<file path="config.mk">
export PLATFORM = ihp-sg13g2
export DESIGN_NAME = ext_arbiter_flat
export DESIGN_NICKNAME = d
export VERILOG_FILES = /design/src/rtl/ext_arbiter_if.sv /design/src/rtl/ext_arbiter.sv /design/src/flat_wrapper.sv
export SDC_FILE = /design/constraint.sdc
export NUM_CORES = 1
export LEC_CHECK = 0
export ABC_AREA = 1
export BUFFER_PORTS_ARGS = -buffer_cell sg13g2_buf_4
export CELL_PAD_IN_SITES_DETAIL_PLACEMENT = 1
export CELL_PAD_IN_SITES_GLOBAL_PLACEMENT = 2
export CORE_ASPECT_RATIO = 1.75
export CORE_MARGIN = 17
export CORE_UTILIZATION = 28
export DETAILED_ROUTE_END_ITERATION = 8
export PLACE_DENSITY_LB_ADDON = 0.12
export SLEW_MARGIN = 30
export SYNTH_ARGS = -nofsm -noshare
export SYNTH_HDL_FRONTEND = slang
export SYNTH_SLANG_ARGS = --single-unit
</file>
<file path="constraint.sdc">
create_clock -name clk -period 1.1 [get_ports clk]
set_input_delay 0.165 -clock clk [delete_from_list [all_inputs] [get_ports clk]]
set_output_delay 0.165 -clock clk [all_outputs]
set_load 0.01 [all_outputs]
</file>
<file path="src/rtl/ext_arbiter_if.sv">
// ext_arbiter_if -- request/grant and result bus between two immediate
// requesters, the shared extend arbiter and the result consumer.
// master: requesters and consumer side; slave: the arbiter itself.
interface ext_arbiter_if;
  logic        req_a;
  logic [15:0] imm_a;
  logic [1:0]  mode_a;
  logic        gnt_a;
  logic        req_b;
  logic [15:0] imm_b;
  logic [1:0]  mode_b;
  logic        gnt_b;
  logic        out_valid;
  logic        out_ready;
  logic [31:0] out_data;
  logic        out_id;
  logic        mode_err;

  modport master (
    output req_a, imm_a, mode_a, req_b, imm_b, mode_b, out_ready,
    input  gnt_a, gnt_b, out_valid, out_data, out_id, mode_err
  );

  modport slave (
    input  req_a, imm_a, mode_a, req_b, imm_b, mode_b, out_ready,
    output gnt_a, gnt_b, out_valid, out_data, out_id, mode_err
  );
endinterface

</file>
<file path="src/rtl/ext_arbiter.sv">
// ext_arbiter -- two requesters share one 16-to-32 immediate extend datapath.
// Round-robin arbitration, single-entry registered output with valid/ready.
// Optional feature: define EXT_ARB_CNT_EN to add saturating per-requester
// grant counters (cnt_a / cnt_b, CNT_W bits each).
module ext_arbiter #(
  parameter int CNT_W = 16
) (
  input  logic             clk,
  input  logic             rst_n,
  ext_arbiter_if.slave     bus
`ifdef EXT_ARB_CNT_EN
  ,
  output logic [CNT_W-1:0] cnt_a,
  output logic [CNT_W-1:0] cnt_b
`endif
);

  typedef enum logic {
    EMPTY = 1'b0,
    FULL  = 1'b1
  } state_t;

  state_t      state_q;
  logic [31:0] data_q;
  logic        id_q;
  logic        err_q;
  logic        last_gnt_q;   // 0 = A served last, 1 = B served last

  logic        accept;
  logic        gnt_a_w;
  logic        gnt_b_w;
  logic        grant;
  logic [15:0] sel_imm;
  logic [1:0]  sel_mode;
  logic [31:0] ext_data_d;

  // A drain and a new grant may share a cycle; grants are blocked in reset.
  assign accept  = (state_q == EMPTY) | bus.out_ready;
  assign gnt_a_w = rst_n & accept & bus.req_a & (~bus.req_b | last_gnt_q);
  assign gnt_b_w = rst_n & accept & bus.req_b & (~bus.req_a | ~last_gnt_q);
  assign grant   = gnt_a_w | gnt_b_w;

  assign sel_imm  = gnt_b_w ? bus.imm_b  : bus.imm_a;
  assign sel_mode = gnt_b_w ? bus.mode_b : bus.mode_a;

  // Extend the granted immediate; the reserved mode falls back to sign-extend.
  always_comb begin
    ext_data_d = {{16{sel_imm[15]}}, sel_imm};
    case (sel_mode)
      2'b01:   ext_data_d = {16'h0000, sel_imm};
      2'b10:   ext_data_d = {sel_imm, 16'h0000};
      default: ext_data_d = {{16{sel_imm[15]}}, sel_imm};
    endcase
  end

  // Output FSM: EMPTY/FULL with registered result, id, error pulse and RR pointer.
  always_ff @(posedge clk or negedge rst_n) begin
    if (!rst_n) begin
      state_q    <= EMPTY;
      data_q     <= 32'h0;
      id_q       <= 1'b0;
      err_q      <= 1'b0;
      last_gnt_q <= 1'b1;
    end else begin
      err_q <= grant & (sel_mode == 2'b11);
      if (grant) begin
        data_q     <= ext_data_d;
        id_q       <= gnt_b_w;
        last_gnt_q <= gnt_b_w;
      end
      case (state_q)
        EMPTY: if (grant) state_q <= FULL;
        FULL:  if (bus.out_ready && !grant) state_q <= EMPTY;
        default: state_q <= EMPTY;
      endcase
    end
  end

  assign bus.gnt_a     = gnt_a_w;
  assign bus.gnt_b     = gnt_b_w;
  assign bus.out_valid = (state_q == FULL);
  assign bus.out_data  = data_q;
  assign bus.out_id    = id_q;
  assign bus.mode_err  = err_q;

  // A zero-width counter makes no sense even when counters are compiled out.
  if (CNT_W < 1) begin : g_cnt_w_check
    $error("ext_arbiter: CNT_W must be at least 1");
  end

`ifdef EXT_ARB_CNT_EN
  logic [CNT_W-1:0] cnt_a_q;
  logic [CNT_W-1:0] cnt_b_q;

  // Per-requester grant counters, saturating at all-ones.
  always_ff @(posedge clk or negedge rst_n) begin
    if (!rst_n) begin
      cnt_a_q <= '0;
      cnt_b_q <= '0;
    end else begin
      if (gnt_a_w && !(&cnt_a_q)) cnt_a_q <= cnt_a_q + 1'b1;
      if (gnt_b_w && !(&cnt_b_q)) cnt_b_q <= cnt_b_q + 1'b1;
    end
  end

  assign cnt_a = cnt_a_q;
  assign cnt_b = cnt_b_q;
`endif

endmodule

</file>
<file path="src/flat_wrapper.sv">
// flat-port wrapper written by rule: the top's interface ports become plain ports
module ext_arbiter_flat 
#(
  parameter int CNT_W = 16
)
  (clk, rst_n, bus_req_a, bus_imm_a, bus_mode_a, bus_req_b, bus_imm_b, bus_mode_b, bus_out_ready, bus_gnt_a, bus_gnt_b, bus_out_valid, bus_out_data, bus_out_id, bus_mode_err);
  ext_arbiter_if bus_i ();
  input  logic clk;
  input  logic rst_n;
  input wire logic [$bits(bus_i.req_a)-1:0] bus_req_a;
  input wire logic [$bits(bus_i.imm_a)-1:0] bus_imm_a;
  input wire logic [$bits(bus_i.mode_a)-1:0] bus_mode_a;
  input wire logic [$bits(bus_i.req_b)-1:0] bus_req_b;
  input wire logic [$bits(bus_i.imm_b)-1:0] bus_imm_b;
  input wire logic [$bits(bus_i.mode_b)-1:0] bus_mode_b;
  input wire logic [$bits(bus_i.out_ready)-1:0] bus_out_ready;
  output wire logic [$bits(bus_i.gnt_a)-1:0] bus_gnt_a;
  output wire logic [$bits(bus_i.gnt_b)-1:0] bus_gnt_b;
  output wire logic [$bits(bus_i.out_valid)-1:0] bus_out_valid;
  output wire logic [$bits(bus_i.out_data)-1:0] bus_out_data;
  output wire logic [$bits(bus_i.out_id)-1:0] bus_out_id;
  output wire logic [$bits(bus_i.mode_err)-1:0] bus_mode_err;
  assign bus_i.req_a = bus_req_a;
  assign bus_i.imm_a = bus_imm_a;
  assign bus_i.mode_a = bus_mode_a;
  assign bus_i.req_b = bus_req_b;
  assign bus_i.imm_b = bus_imm_b;
  assign bus_i.mode_b = bus_mode_b;
  assign bus_i.out_ready = bus_out_ready;
  assign bus_gnt_a = bus_i.gnt_a;
  assign bus_gnt_b = bus_i.gnt_b;
  assign bus_out_valid = bus_i.out_valid;
  assign bus_out_data = bus_i.out_data;
  assign bus_out_id = bus_i.out_id;
  assign bus_mode_err = bus_i.mode_err;
  ext_arbiter #(.CNT_W(CNT_W)) u_core (.clk(clk), .rst_n(rst_n), .bus(bus_i));
endmodule
</file>
# Word-level counts from Yosys, hierarchy flattened
# Cells that the tools add are included.
dict set report word_totals {
  reg_bits 36
  wordCells 30
  input_bits 41
  out_inout_bits 37
}
dict set report classes {
  eq_ne 3
  n_mux 6
  reduce_logical 2
  bitwise 14
}
# op count
set ops {}
lappend ops {{$pmux 32 s2} 1}
lappend ops {{$mux 16} 1}
lappend ops {{$and 1x1->1} 6}
lappend ops {{$eq 2x2->1 const B} 2}
lappend ops {{$not 1->1} 4}
lappend ops {{$or 1x1->1} 4}
lappend ops {{$eq 2x1->1 const B} 1}
lappend ops {{$mux 1} 2}
lappend ops {{$mux 2} 1}
lappend ops {{$pmux 1 s2} 1}
lappend ops {{$logic_and 1x1->1} 1}
lappend ops {{$logic_not 1->1} 1}

# Logic depth before layout (Yosys ltp)
# Gate-level depths: netlist of the first run.
dict set report logic_depth {
  depth_word 10
  mapped_depth 12
  depth_no_buf 10
}

# Worst setup path before layout of the first run
# No wires, ideal clock.
dict set report synth_path {
  path_type {reg2reg}
  startpoint {reg u_core.state_q, in the netlist u_core.bus.out_valid}
  endpoint {reg u_core.data_q[21], in the netlist u_core.bus.out_data[21]}
  path_buffers 3
  t_arrival_ns 0.948
  path_stages_with_launch 11
  setup_time_ns 0.115
  path_slack_ns 0.037
  synth_period_minus_slack_ns 1.063
  required_time_ns 0.985
  cell_sequence {dfrbpq_1 > a21oi_2 > nand2_2 > buf_8 > nand2b_2 > nand2_1 > nand2_1 > nand3_1 > buf_4 > buf_16 > nand2_2}
}
dict set report synth_between {
  elab_chain_cells 8
  word_cells_on_any_way 13
  cone_classes {eq/ne (2); mux (3); bitwise (8)}
}
# item line_no
set synth_lines {}
lappend synth_lines {{start: declaration} ext_arbiter.sv:23} ;# state_t state_q;
lappend synth_lines {{start signal: assignment} ext_arbiter.sv:59} ;# state_q <= EMPTY;
lappend synth_lines {{start signal: assignment} ext_arbiter.sv:72} ;# EMPTY: if (grant) state_q <= FULL;
lappend synth_lines {{start signal: assignment} ext_arbiter.sv:73} ;# FULL: if (bus.out_ready && !grant) state_q <= EMPTY;
lappend synth_lines {{$not 1->1 *} ext_arbiter.sv:38} ;# assign accept = (state_q == EMPTY) | bus.out_ready;
lappend synth_lines {{$or 1x1->1 *} ext_arbiter.sv:38}
lappend synth_lines {{$and 1x1->1 *} {ext_arbiter.sv:39, ext_arbiter.sv:40}}
lappend synth_lines {{$and 1x1->1 (2 in series)} ext_arbiter.sv:40} ;# assign gnt_b_w = rst_n & accept & bus.req_b & (~bus.req_a | ~last_gnt_q);
lappend synth_lines {{$mux 2} ext_arbiter.sv:44} ;# assign sel_mode = gnt_b_w ? bus.mode_b : bus.mode_a;
lappend synth_lines {{$eq 2x2->1 / $eq 2x1->1 (equally long branches)} ext_arbiter.sv:49} ;# case (sel_mode)
lappend synth_lines {{$pmux 32 s2} ext_arbiter.sv:49}
lappend synth_lines {{end signal: assignment} ext_arbiter.sv:67} ;# data_q <= ext_data_d;
lappend synth_lines {{end: declaration} ext_arbiter.sv:24} ;# logic [31:0] data_q;
# Mark *: on every way between the ends. The rest lies on a longest branch, timed or not.
# A chain may end at the register's enable or synchronous reset.

# Worst setup path in the final report of the first run
dict set report layout_path {
  startpoint {reg u_core.state_q, in the netlist u_core.bus.out_valid}
  endpoint {reg u_core.data_q[30], in the netlist u_core.bus.out_data[30]}
}
# Same word-level chain as after synthesis.

==> metrics.md, run 1 <==
| Metric | Value |
|---|---|
| Status | complete, but fails checks |
| Violations in the final reports | setup timing |
| Reg2Reg Setup Slack | -0.06 ns |
| CTS Buf Count | 9 |
| Max Cap Violations | 0 |
| Initial DRT Pass Iterations | 4 |
| Clock-pin slew of the registers on the worst-case setup and hold paths | 0.03 ns |
| Reg2Reg Launch Point | u_core.bus.out_valid$_DFF_PN0_ |
| Die area | ~22000 um^2 |
| Worst path depth | 9 |
| Crit path DAT | between 1 and 1.5 ns |
| Die H | between 150 and 200 um |
| Final min period | 1.16 ns |
| H-tree depth | 3 |
| Sw Pwr | about 0.0013 W |
| Syn nets | around 290 |
| Int Power | roughly 0.004 W |
| Core Region | roughly 13000 um^2 |
| Layout overhead on the synthesized area | 51.1% |
| Final Hold Fails | 0 |
| Multi-input combinational cell area | roughly 1600 um^2 |
| Initial antenna violation count | 0 |
| Worst Reg-to-Reg Cells | 9 |
| Syn Area/Cell | 14.6 um^2 |
| CTS tree | done |
| Leading cell type in the layout, fill and taps excluded | buf_4 |
| Drt drc | 0 |
| Share of cells above drive strength 1 | between 40% and 50% |
| Final HPWL DP | roughly 7.8 mm |
| Clk network pwr share | 18.4% |
| CP Launch Type | flip-flop |
| Finished Cell Area | roughly 5500 um^2 |
| Post-layout util | roughly 43% |
| Fmax | roughly 0.86 GHz |
| N_taps | 0 |
| Power Density | between 900 and 1000 nW/um^2 |
| Hold Path Class | in -> reg |
| Crit path largest cell delay | between 0.15 and 0.2 ns |
| First-pass GRT wire length | around 14 mm |
| Register Area | around 1800 um^2 |
| Post-DP Area | roughly 5000 um^2 |
| Diode count | 0 |
| Synthesized cell area | approximately 3600 um^2 |
| Largest net degree at the start of global routing | 9 |
| CP delay by family, top | simple AND/OR/NAND/NOR gates |
| Placed cells | 360 |
| Pleak | approximately 450 nW |
| Antenna Nets Post-Route | 0 |
| WS Path Type | reg -> reg |
| GRT Overall Usage | around 6% |
| Crit path launch | u_core.bus.out_valid$_DFF_PN0_ |
| Skew-Pair Late Insertion Delay | ~0.17 ns |
| Flop pwr share | 49.6% |
| Via count | around 1900 |
| DR WL/cell | about 25 um |
| Switching Share | a little under a quarter |
| Worst relative slew slack | about 90% |
| Period Utilization, post-route | 106% |
| I/O Pins | 78 |
| Crit path to | u_core.bus.out_data[30]$_DFFE_PN0P_ |
| Crit. End Element | flip-flop |
| Width of the die | ~120 um |
| Final GP Congestion | ~0.5 |
| Worst EP required | between 1 and 1.5 ns |
| Commonest cells after routing, fill and taps aside | buf_4 (83), nand2_1 (75), dfrbpq_1 (35) |
| Setup-failing EPs final | 15 |
| Max-slew violations | 0 |
| Cell chain of the critical path | a21oi_2, nand2_2, buf_2, nand2_2, nor2b_2, nand3_1, buf_4, buf_4, nand2_2 |
| CP bufs+invs | 3 |
| Sink Count | 36 |
| RR Endpoint | u_core.bus.out_data[30]$_DFFE_PN0P_ |
| Worst vdd ir | approximately 13 mV |
| Setup slack after layout | -0.0623 ns |
| Final wirelength | 9.38 mm |
| Pre-CTS setup slack | -0.159 ns |
| Std cell rows | 39 |
| Initial detailed-routing violation count | between 50 and 60 |
| Cells after Synth | 247 |
| Main flop type after synthesis | dfrbpq_1 |
| Number of global-route vias before repair | approximately 2200 |
| Crit path top cell by count | nand2_2 |
| IO buf count | slightly below 80 |
| GR Overflow Total | 0 |
| Worst slew pin tran | ~0.25 ns |
| Logic pwr share | around a third |
| Crit Path Max Fanout | 5 |
| CTS max path bufs | 2 |
| Max-fanout violation count | 0 |
| YS warnings | 1 |
| Initial cell density of the core | between 20% and 30% |
| Cell variety after synth | 22 |
| Fill cell count | between 900 and 1000 |
| Yosys reg bits | 36 |
| RSZ-0062 raised after global routing | yes |
| Nets | approximately 420 |
| Final Non-Filler Cells | 378 |
| CTS root buf | buf_8 |
| Post-synthesis sequential area ratio | between 40% and 50% |
| DR vias/cell | roughly 5 |
| Clock skew | approximately 0.0023 ns |
| CP max-delay cell | dfrbpq_2 |
synth_stat cells, types with 2 or more instances:
library cell / n / area share, %
buf_2: 4 / 1.0
nor2_1: 15 / 3.0
nand3b_1: 2 / 0.70
nand3_1: 19 / 4.8
inv_2: 3 / 0.60
nand2_1: 94 / 19
nor2b_1: 16 / 4.0
buf_1: 3 / 0.60
buf_4: 3 / 1.2
buf_8: 4 / 2.6
inv_1: 7 / 1.1
dfrbpq_1: 36 / 49
a21o_1: 3 / 1.1
nand2_2: 14 / 4.2
o21ai_1: 17 / 4.3
power groups by stage:
stage                     sequential (W)  combinational, W  clock [W]
after floorplan                  0.00268          0.000607          0
after global placement           0.00263           0.00159          0
after detailed placement         0.00264           0.00160          0
after CTS                        0.00263           0.00165   0.000995
after global routing             0.00266           0.00186    0.00106
final                            0.00261           0.00168   0.000971
cell families after synthesis:
logic type | Yosys count | synth area share (%)
buffers and inverters | 26 | 8.64
and+or+nand+nor | 163 | 36.5
DFF | 36 | 48.8
AOI/OAI and AO/OA | 22 | 5.98
tightest hold or removal path: cells and delay by family:
family	cells	cell delay, ns
and+or+nand+nor	3	0.12
buffers and inverters	1	0.06
AOI/OAI and AO/OA	1	0.06
per-stage QoR:
step | hold WS (ns) | setup TNS (ns) | power (W)
global route | 0.275 | -3.43 | 0.00558
global placement | 0.280 | -3.36 | 0.00422
CTS | 0.266 | -0.488 | 0.00528
finish | 0.268 | -0.870 | 0.00527
detailed placement | 0.282 | -3.72 | 0.00423
floorplan | 0.262 | 0 | 0.00328
per-layer routing:
metal	wire, um	track usage [%]
Metal4	44	0
Metal5	0	0
Metal3	3790	8.84
Metal2	5550	16.6
flip-flops by register name, indices dropped and copies added, names as in the netlist:
name,count
u_core.bus.mode_err,1
u_core.last_gnt_q,1
u_core.bus.out_valid,1
u_core.bus.out_data,32
u_core.bus.out_id,1
area by class of cell:
class                      instances  share of cell area (%)
inverter                          11                    1.36
clock inverter                     4                   0.399
sequential                        36                    32.4
timing repair buffer             133                    32.3
clock buffer                       9                    3.89
multi-input combinational        185                    29.7
how the worst min path moves through the flow:
stage | to | cells past startpoint | from | slack [ns]
after floorplan | u_core.bus.mode_err$_DFF_PN0_ | 0 | rst_n | 0.26
after global placement | u_core.bus.out_data[12]$_DFFE_PN0P_ | 2 | u_core.bus.out_data[12]$_DFFE_PN0P_ | 0.28
after detailed placement | u_core.bus.out_data[12]$_DFFE_PN0P_ | 2 | u_core.bus.out_data[12]$_DFFE_PN0P_ | 0.28
after CTS | u_core.bus.out_data[10]$_DFFE_PN0P_ | 5 | bus_imm_a[10] | 0.27
after global routing | u_core.bus.out_valid$_DFF_PN0_ | 4 | bus_out_ready | 0.28
final | u_core.bus.out_data[0]$_DFFE_PN0P_ | 5 | bus_imm_a[0] | 0.27
what timing repair did:
item,in CTS,in global routing
hold endpoints to repair,0,0
hold buffers,0,0
gates resized for setup,20,27
pin swaps,5,4
setup buffers,3,4
setup endpoints to repair,30,34
cloned,0,0
No activity file was read; power rests on OpenSTA's default activity.
==> inputs of run 2 (changes only) <==
Settings changed: TNS_END_PERCENT set to 50.
==> metrics.md, run 2 (synthesis gave the netlist of run 1 again) <==
| Metric | Value |
|---|---|
| Status | complete, but fails checks |
| Violations in the final reports | setup timing |
| Initial detailed-routing violation count | 63 |
| CTS max path bufs | 2 |
| Final GP Congestion | about 0.5 |
| First-pass GRT wire length | between 10 and 15 mm |
| Post-layout util | ~43% |
| WS Path Type | reg -> reg |
| Commonest cells after routing, fill and taps aside | buf_4 (84), nand2_1 (75), dfrbpq_1 (35) |
| Skew-Pair Late Insertion Delay | 0.17 ns |
| CTS Buf Count | 9 |
| Die H | 184 um |
| Crit path DAT | 1.23 ns |
| CP Launch Type | flip-flop |
| GRT Overall Usage | under 10% |
| Register Area | about 1800 um^2 |
| Clock skew | between 0.002 and 0.0025 ns |
| IO buf count | 77 |
| Number of global-route vias before repair | approximately 2200 |
| Max-slew violations | 0 |
| Antenna Nets Post-Route | 0 |
| Die area | approximately 22000 um^2 |
| Std cell rows | 39 |
| CTS tree | done |
| Max Cap Violations | 0 |
| DR WL/cell | ~25 um |
| Worst slew pin tran | roughly 0.25 ns |
| Initial antenna violation count | 0 |
| Share of cells above drive strength 1 | between 40% and 50% |
| N_taps | 0 |
| Setup-failing EPs final | 20 |
| Max reg flops | 32 |
| Final Hold Fails | 0 |
| Fill cell count | 924 |
| Clock-pin slew of the registers on the worst-case setup and hold paths | about 0.03 ns |
| Final Non-Filler Cells | approximately 380 |
| Power Density | a little under 1000 nW/um^2 |
| Via count | between 1500 and 2000 |
| Final HPWL DP | 7.84 mm |
| Crit. End Element | flip-flop |
| Nets | 418 |
| Drt drc | 0 |
| Period Utilization, post-route | 107% |
| Setup slack after layout | -0.0717 ns |
| Width of the die | between 100 and 150 um |
| Core Region | roughly 13000 um^2 |
| RSZ-0062 raised after global routing | yes |
| Largest net degree at the start of global routing | 9 |
| Worst vdd ir | between 10 and 15 mV |
| Hold Buf Count CTS | 0 |
| Initial cell density of the core | roughly 29% |
| GR Overflow Total | 0 |
| Crit Path Max Fanout | 5 |
| Final wirelength | approximately 9.4 mm |
| Hold WS | 0.269 ns |
| Layout overhead on the synthesized area | 51.1% |
| H-tree depth | 3 |
| I/O Pins | approximately 80 |
| Diode count | 0 |
| Initial DRT Pass Iterations | 4 |
| Final min period | approximately 1.2 ns |
| Placed cells | 360 |
| Fmax | 0.853 GHz |
| Multi-input combinational cell area | ~1600 um^2 |
| Leading cell type in the layout, fill and taps excluded | buf_4 |
| DR vias/cell | ~5 |
| Pleak | between 400 and 500 nW |
| Max-fanout violation count | 0 |
| CTS root buf | buf_8 |
| Hold Path Class | in -> reg |
| Sink Count | 36 |
| Worst EP required | between 1 and 1.5 ns |
| Worst relative slew slack | 90.1% |
## run 2: metrics by stage
step	setup TNS, ns	instance area (um^2)	power (W)	setup WS [ns]
5_1_grt	-3.41	5450	0.00558	-0.148
4_1_cts	-0.470	5290	0.00528	-0.0376
3_3_place_gp	-3.36	4980	0.00422	-0.150
6_report	-1.04	5450	0.00527	-0.0717
2_1_floorplan	0	3610	0.00328	0.0371
3_5_place_dp	-3.72	4980	0.00423	-0.159
## run 2: worst paths after layout
path,to,from,cells after the start,slack (ns)
setup / recovery,u_core.bus.out_data[30]$_DFFE_PN0P_,u_core.bus.out_valid$_DFF_PN0_,9,-0.07
hold / removal,u_core.bus.out_data[0]$_DFFE_PN0P_,bus_imm_a[0],5,0.27
setup reg to reg,u_core.bus.out_data[30]$_DFFE_PN0P_,u_core.bus.out_valid$_DFF_PN0_,9,-0.07
hold reg to reg,u_core.bus.out_data[12]$_DFFE_PN0P_,u_core.bus.out_data[12]$_DFFE_PN0P_,2,0.29
max in group asynchronous,u_core.bus.out_data[14]$_DFFE_PN0P_,rst_n,4,0.22
min in group asynchronous,u_core.bus.out_data[0]$_DFFE_PN0P_,rst_n,2,0.34
## run 2: report_power, final
part           switching, W  internal, W
logic              0.000717     0.000965
registers          0.000179      0.00243
clock network      0.000362     0.000610
## run 2: cell type report
class	count	area share [%]
Timing Repair Buffer	134	32.3
Inverter	11	1.36
Clock buffer	9	3.89
Multi-Input combinational cell	185	29.7
Sequential cell	36	32.4
Clock inverter	4	0.399
## run 2: worst max-delay path, stage by stage (launching register included)
cell,delay (ns)
dfrbpq_2,0.19
a21oi_2,0.14
nand2_2,0.10
buf_2,0.09
nand2_2,0.07
nor2b_2,0.13
nand3_1,0.10
buf_4,0.11
buf_4,0.09
nand2_2,0.03
## run 2: metal layers
layer	vias up	GRT usage [%]	wire length, um	share of wire [%]
Metal1	1066	-	-	-
Metal2	830	16.6	5610	60
Metal3	2	8.84	3800	40
Metal4	0	0	2	0.021
Metal5	-	0	0	0
## run 2: timing repair
action                                  in CTS  in global routing
pin swaps                                    5                  5
cloned                                       0                  0
setup buffers                                3                  4
endpoints found under the setup margin      30                 34
resized for setup                           19                 28
==> inputs of run 3 (changes only) <==
==> constraint.sdc (replaced) <==
create_clock -name clk -period 1.1 [get_ports clk]
set_input_delay 0.11 -clock clk [delete_from_list [all_inputs] [get_ports clk]]
set_output_delay 0.11 -clock clk [all_outputs]
set_load 0.01 [all_outputs]
==> metrics.md, run 3 (synthesis gave the netlist of run 1 again) <==
| Metric | Value |
|---|---|
| N_taps | 0 |
| Placed cells | 358 |
| Status | complete, but fails checks |
| WS Path Type | reg -> reg |
| Fill cell count | approximately 900 |
| Metal4 Usage GRT | 0% |
| Crit path largest cell delay | 0.18 ns |
| Post-layout util | a little over two fifths |
| Initial detailed-routing violation count | 93 |
| Max-slew violations | 0 |
| Crit Path Max Fanout | 7 |
| Max-fanout violation count | 0 |
| Setup slack after layout | -0.0642 ns |
| Multi-input combinational cell area | around 1600 um^2 |
| Final HPWL DP | roughly 7.7 mm |
| Hold WS | roughly 0.22 ns |
| Initial cell density of the core | about 29% |
| Final Hold Fails | 0 |
| Core Region | 12600 um^2 |
| Max reg flops | 32 |
| Final min period | 1.16 ns |
| Final Non-Filler Cells | 380 |
| Die area | approximately 22000 um^2 |
| Worst slew pin tran | between 0.2 and 0.25 ns |
| GR Overflow Total | 0 |
| Std cell rows | 39 |
| Final wirelength | between 9 and 10 mm |
| H-tree depth | 3 |
| Leading cell type in the layout, fill and taps excluded | buf_4 |
| GRT Overall Usage | slightly above 6% |
| Fmax | 0.859 GHz |
| Reg2Reg Launch Point | u_core.bus.out_valid$_DFF_PN0_ |
| Register Area | roughly 1800 um^2 |
| Layout overhead on the synthesized area | 51.5% |
| Die H | around 180 um |
| Sink Count | 36 |
| Initial antenna violation count | 0 |
| Pleak | 455 nW |
| Final GP Congestion | between 0.5 and 0.6 |
| Hold Path Class | in -> reg |
| CP max-delay cell | dfrbpq_2 |
| GR Util Metal3 | 8.93% |
| RR Endpoint | u_core.bus.out_data[24]$_DFFE_PN0P_ |
| Via count | approximately 1900 |
| GRT busiest layer | Metal2 |
| Initial DRT Pass Iterations | 3 |
| Share of cells above drive strength 1 | about 41% |
| Setup-failing EPs final | 31 |
| CTS root buf | buf_8 |
| GR Util Metal2 | between 15 and 20% |
| Diode count | 0 |
| Worst EP required | ~1.2 ns |
| Worst relative slew slack | 91.0% |
| CTS Buf Count | 9 |
| Drt drc | 0 |
| IO buf count | slightly below 80 |
| Nets | between 400 and 500 |
| Skew-Pair Late Insertion Delay | around 0.17 ns |
| Width of the die | 120 um |
| DR vias/cell | between 4 and 5 |
| Commonest cells after routing, fill and taps aside | buf_4 (82), nand2_1 (77), dfrbpq_1 (35) |
| I/O Pins | 78 |
| Worst vdd ir | just over 10 mV |
| Number of global-route vias before repair | roughly 2200 |
| Period Utilization, post-route | 106% |
| CTS max path bufs | 2 |
| Max Cap Violations | 0 |
| Crit path launch | u_core.bus.out_valid$_DFF_PN0_ |
| Power Density | between 900 and 1000 nW/um^2 |
| Antenna Nets Post-Route | 0 |
| Hold Path Depth | 5 |
| Worst Reg-to-Reg Cells | 10 |
| CP delay by family, top | buffers and inverters |
| Clock-pin slew of the registers on the worst-case setup and hold paths | ~0.030 ns |
| Largest net degree at the start of global routing | 9 |
| Crit path DAT | roughly 1.2 ns |
| WHS Endpoint | u_core.bus.out_data[2]$_DFFE_PN0P_ |
| DR WL/cell | roughly 25 um |
| Reg2Reg Setup Slack | -0.06 ns |
| Violations in the final reports | setup timing |
| Crit. End Element | flip-flop |
| RSZ-0062 raised after global routing | yes |
| Clock skew | ~0.0034 ns |
| CTS tree | done |
| Hold Crit Start | bus_imm_a[2] |
| First-pass GRT wire length | roughly 14 mm |
| Cell chain of the critical path | a21oi_2, buf_2, buf_8, nand3b_1, nand2_1, nand2_2, nand3_1, buf_4, buf_8, nand2_2 |
| Setup tns final | -1.22 ns |
| CP bufs+invs | 4 |
| CP Launch Type | flip-flop |
[run 3: repair_timing]
item | 4_1_cts | 5_1_grt
gates resized for setup | 13 | 26
setup buffers | 9 | 3
hold buffers | 0 | 0
pin swaps | 14 | 5
setup endpoints to repair | 30 | 32
[run 3: layout make-up]
cell class	instances	share of cell area (%)
flip-flops and latches	36	32.3
clock buffers	9	3.88
multi-input cells	185	29.5
inverters	11	1.36
repair buffers	135	32.6
clock inverters	4	0.398
[run 3: where the power goes]
| part | internal (W) | total [W] | switching, W |
|---|---|---|---|
| registers | 0.00243 | 0.00261 | 0.000172 |
| logic | 0.000965 | 0.00169 | 0.000723 |
| clock network | 0.000611 | 0.000986 | 0.000375 |
| total | 0.00401 | 0.00528 | 0.00127 |
[run 3: worst reg2reg max path, delay by kind of cell, from the launching register on]
family / cells / stage delay, ns
and+or+nand+nor: 5 / 0.34
AOI/OAI and AO/OA: 1 / 0.11
buffers and inverters: 4 / 0.41
DFF: 1 / 0.18
[run 3: how the worst max path moves through the flow]
stage	to	cells past startpoint
after global routing	u_core.bus.out_data[18]$_DFFE_PN0P_	10
after global placement	u_core.bus.out_data[24]$_DFFE_PN0P_	12
after CTS	u_core.bus.out_data[24]$_DFFE_PN0P_	10
after detailed placement	u_core.bus.out_data[19]$_DFFE_PN0P_	11
after floorplan	u_core.bus.out_data[21]$_DFFE_PN0P_	10
final	u_core.bus.out_data[24]$_DFFE_PN0P_	10
[run 3: per-layer routing]
metal	routed length, um	share of wire, %
Metal3	3800	40
Metal4	17	0.18
Metal5	0	0
Metal2	5620	60
[run 3: through the flow]
step                      setup slack, ns  power (W)  instance area (um^2)
final                             -0.0642    0.00528                  5470
after global routing               -0.129    0.00558                  5470
after CTS                         -0.0579    0.00529                  5330
after detailed placement          -0.0896    0.00424                  4990
after global placement            -0.0919    0.00422                  4990
after floorplan                    0.0371    0.00328                  3610
